===== src/rtl/lfsr_sched.sv =====
// Round-robin scheduler sharing one 8-bit Fibonacci LFSR (x^8+x^6+x^5+x^4+1)
// between two requesters; each grant advances the LFSR STEPS times.
module lfsr_sched #(
  parameter int unsigned STEPS = 8,
  parameter logic [7:0]  SEED  = 8'h01
) (
  input  logic       clk,
  input  logic       rst,
  input  logic       seed_valid,
  input  logic [7:0] seed_data,
  output logic       seed_ready,
  input  logic [1:0] req,
  output logic [1:0] ack,
  output logic [7:0] rnd_data,
  output logic       busy
);

  typedef enum logic [1:0] {IDLE, STEP, RESP} state_t;

  localparam logic [7:0] LAST_CNT = 8'(STEPS - 1);

  state_t     state, state_n;
  logic [7:0] lfsr, lfsr_n, lfsr_adv;
  logic [7:0] cnt, cnt_n;
  logic [7:0] rnd_n;
  logic [1:0] ack_n;
  logic       id, id_n;
  logic       last, last_n;
  logic       winner;

  assign lfsr_adv = {lfsr[6:0], lfsr[7] ^ lfsr[5] ^ lfsr[4] ^ lfsr[3]};
  // On a tie the requester not granted last wins; otherwise the lone requester.
  assign winner   = (req == 2'b11) ? ~last : req[1];

  assign seed_ready = (state == IDLE);
  assign busy       = (state != IDLE);

  always_ff @(posedge clk or posedge rst) begin
    if (rst) begin
      state    <= IDLE;
      lfsr     <= SEED;
      cnt      <= '0;
      id       <= 1'b0;
      last     <= 1'b1;
      ack      <= '0;
      rnd_data <= '0;
    end else begin
      state    <= state_n;
      lfsr     <= lfsr_n;
      cnt      <= cnt_n;
      id       <= id_n;
      last     <= last_n;
      ack      <= ack_n;
      rnd_data <= rnd_n;
    end
  end

  always_comb begin
    state_n = state;
    lfsr_n  = lfsr;
    cnt_n   = cnt;
    id_n    = id;
    last_n  = last;
    ack_n   = '0;
    rnd_n   = rnd_data;
    case (state)
      IDLE: begin
        if (seed_valid) begin
          lfsr_n = (seed_data == 8'h00) ? 8'h01 : seed_data;
        end else if (req != 2'b00) begin
          id_n    = winner;
          cnt_n   = '0;
          state_n = STEP;
        end
      end
      STEP: begin
        lfsr_n = lfsr_adv;
        cnt_n  = cnt + 8'd1;
        // ack/rnd_data are loaded on the final advance so they are valid in RESP.
        if (cnt == LAST_CNT) begin
          state_n = RESP;
          ack_n   = id ? 2'b10 : 2'b01;
          rnd_n   = lfsr_adv;
        end
      end
      RESP: begin
        last_n  = id;
        state_n = IDLE;
      end
      default: state_n = IDLE;
    endcase
  end

endmodule


===== config.mk =====
export PLATFORM = asap7
export DESIGN_NAME = lfsr_sched
export DESIGN_NICKNAME = d
export VERILOG_FILES = /design/src/rtl/lfsr_sched.sv
export SDC_FILE = /design/constraint.sdc
export NUM_CORES = 1
export LEC_CHECK = 0
export BUFFER_PORTS_ARGS = -buffer_cell BUFx3_ASAP7_75t_R
export CORE_UTILIZATION = 45
export CORNER = BC
export DETAILED_ROUTE_END_ITERATION = 8
export PLACE_DENSITY_LB_ADDON = 0.1
export REMOVE_ABC_BUFFERS = 1
export SLEW_MARGIN = 20
export SYNTH_ARGS = -nofsm -noshare
export SYNTH_HDL_FRONTEND = slang
export SYNTH_SLANG_ARGS = --single-unit
export TNS_END_PERCENT = 100

===== constraint.sdc =====
# times in ps, capacitances in fF
create_clock -name clk -period 194 [get_ports clk]
set_input_delay 29.1 -clock clk [delete_from_list [all_inputs] [get_ports clk]]
set_output_delay 29.1 -clock clk [all_outputs]
set_load 0.5 [all_outputs]

==> results.toml <==
[sta]
fin_crit_ps = 181.6
max_freq_ghz = 5.507
tightest_slew_ps = 64.18
final-max-slew-violation-count = 0
rsz0062_at_grt = "false"
final_hold_viol_count = 0
clock_skew_ps = 2.806
worst_hold_slack_ps = 1.676
slew_headroom_pct = 79.94
fin_tns_setup_ps = 0
setup_viol = 0
post-route-period-util_pct = 93.60

[cts]
clockBufferDepth = 2
cts_buffers = 5
clk_latency_ps = 36
clkTransAtPathRegs_ps = 21
cts_root_buf = "BUFx2"
cts_resized = 0
cts_setup_buffers = 0
clock_sinks = 30
cts_max_level = 2
holdBufCountCts = 0
cts_tree = "built"

[power]
p_clk_share_pct = 14.3
powerDensity_nw_per_um2 = 44020
ir_drop_mv = 8.117
p_seq_share_pct = 37.8
power.switching_uw = 458.0
p_int_uw = 821.2
comb_power_share_pct = 47.9
p_leak_uw = 0.01407
swShare_pct = 35.81

[final_layout]
diodes = 0
drive_above_1_share_pct = 30.73
fin_nets = 231
final_cells = 270
nFillCells = 281
syn_to_final_growth_pct = 23.48

[placement]
dp_cells = 263
gp_congestion = 0.5181
io_buffers = 24
hpwl_um = 335.7

[run_status]
status = "completed"

[grt]
grtUsageTotal_pct = 6.546
grt_max_degree = 14
grt_pass1_wl_um = 715
grt_overflow = 0
grt_pass1_vias = 1568

[synthesis]
ys_warn_count = 1
ys_seq_area_share_pct = 48.33
synth.cell_area_sq_um = 23.53
syn_inst = 158
yosysUniqueCellTypes = 32
ys_ff_latch = 30
post_synth.cell_area_avg_sq_um = 0.1489

[worst_setup_path]
critPathLaunchType = "flop"
crit_arrival_ps = 205
worstPathRequired_ps = 217
endpoint_kind = "flop"
crit_fanout = 5
worstSetupPathType = "flop to flop"

[floorplanning]
fp.dieArea_sq_um = 85.21
start_util_pct = 46.67
ios = 25
coreArea_sq_um = 50.42
die_w_um = 9.231
rows = 26
die_height_um = 9.231

[detailed_routing]
initialDrtViolationCount = 36
drtPass1Iterations = 3
antenna_left = 0
vias = 1624
vias_per_cell = 6.015
wl_per_cell_um = 1.556
drc = 0
wl_um = 420

[run]
max_cap_violations = 0

[hold_path]
worstHoldPathType = "input port to async pin"
through the flow:
| stage | total power (uW) | area [sq um] | setup slack, ps | util, % |
|---|---|---|---|---|
| final | 1279 | 29.06 | 12.42 | 57.63 |
| after global routing | 1322 | 29.06 | 7.477 | 57.63 |
| after CTS | 1285 | 29.06 | 13.39 | 57.63 |
| after detailed placement | 1104 | 28.23 | 16.89 | 55.99 |
| after global placement | 1093 | 28.23 | 19.57 | 55.99 |
| after floorplan | 956.3 | 23.91 | -25.98 | - |
layout make-up:
type	instances	area (sq um)	area share, %
Inverter	25	1.094	3.763
Timing Repair Buffer	32	2.799	9.634
Sequential cell	30	11.37	39.14
Clock buffer	7	0.8311	2.860
Multi-Input combinational cell	94	10.13	34.87
Tie cell	30	1.312	4.516
Tap cell	52	1.516	5.218
critical path: stages, from the launching register on:
cell	delay, ps
DFFASRHQNx1	58
OR4x1	39
OR5x1	39
OR3x1	24
AOI21x1	9
cells in the mapped netlist:
library cell | count | area, sq um
DFFASRHQNx1 | 30 | 11.37
INVx1 | 25 | 1.094
OA21x2 | 13 | 1.327
NAND2x1 | 10 | 0.8748
AND3x1 | 8 | 0.6998
AO21x1 | 8 | 0.6998
OAI21x1 | 7 | 0.8165
OR3x1 | 6 | 0.5249
AOI22x1 | 5 | 0.7290
OA211x2 | 5 | 0.5832
AOI21x1 | 4 | 0.4666
NOR2x1 | 4 | 0.3499
OR4x1 | 4 | 0.4082
AND4x1 | 3 | 0.3062
BUFx2 | 3 | 0.2187
BUFx3 | 3 | 0.2624
AND2x4 | 2 | 0.2916
NOR3x1 | 2 | 0.3208
OAI22x1 | 2 | 0.2916
XNOR2x2 | 2 | 0.3208
AND2x2 | 1 | 0.08748
AND5x1 | 1 | 0.1166
BUFx12f | 1 | 0.2624
BUFx6f | 1 | 0.1458
NAND2x2 | 1 | 0.1458
NAND3x1 | 1 | 0.1604
OA22x2 | 1 | 0.1458
OR2x2 | 1 | 0.08748
OR3x2 | 1 | 0.1021
OR5x1 | 1 | 0.1166
TIEHIx1 | 1 | 0.04374
XOR2x2 | 1 | 0.1604
layer usage:
layer / track usage [%] / wire length, um / share of wire [%]
M2: 13.10 / 149 / 35
M3: 13.57 / 217 / 52
M4: 2.473 / 30 / 7.1
M5: 2.782 / 23 / 5.5
M6: 0 / 0 / 0
M7: 0 / 0 / 0
power groups by stage:
stage,logic (uW),clock network [uW],registers [uW]
global route,639,192,491
CTS,615,186,484
floorplan,459,0,497
detailed placement,613,0,491
global placement,604,0,489
finish,613,183,483
sequential cells by signal, summed over array words and instances (netlist names):
| signal | cells |
|---|---|
| lfsr | 8 |
| rnd_data | 8 |
| last | 1 |
| id | 1 |
| cnt | 8 |
| state | 2 |
| ack | 2 |
path summary, 6_finish.rpt:
check                                          from                  end  slack, ps  cells past startpoint
worst max-delay path             cnt[1]$_DFFE_PP0P_   cnt[7]$_DFFE_PP0P_         12                      4
worst min-delay path                            rst     ack[1]$_DFF_PP0_          2                      2
worst max register to register   cnt[1]$_DFFE_PP0P_   cnt[7]$_DFFE_PP0P_         12                      4
worst min register to register  lfsr[7]$_DFFE_PP0P_  lfsr[7]$_DFFE_PP0P_         43                      1
max in group asynchronous                       rst  lfsr[2]$_DFFE_PP0P_        141                      3
min in group clk                       seed_data[4]  lfsr[4]$_DFFE_PP0P_          3                      2
cell families after synthesis:
logic type / after synthesis / synth area share [%]
flip-flops: 30 / 48.33
other: 1 / 0.1859
buffers and inverters: 33 / 8.426
XOR/XNOR: 3 / 2.045
AND/OR/NAND/NOR: 46 / 19.52
AO/OA/AOI/OAI: 45 / 21.50
cells in the final DEF, fill, tap and decap left out, types with 2 or more instances in the layout:
cell / count
BUFx12: 2
OA21x2: 13
INVx1: 25
NAND2x1: 10
AOI21x1: 4
BUFx2: 5
OAI21x1: 7
BUFx3: 32
DFFASRHQNx1: 30
AND3x1: 8
NOR2x1: 4
TIEHIx1: 30
NOR3x1: 2
OAI22x1: 2
AOI22x1: 5
AO21x1: 8
AND2x4: 2
OR3x1: 6
OR4x1: 4
AND4x1: 3
XNOR2x2: 2
OA211x2: 5
(Power assumes the default switching activity.)
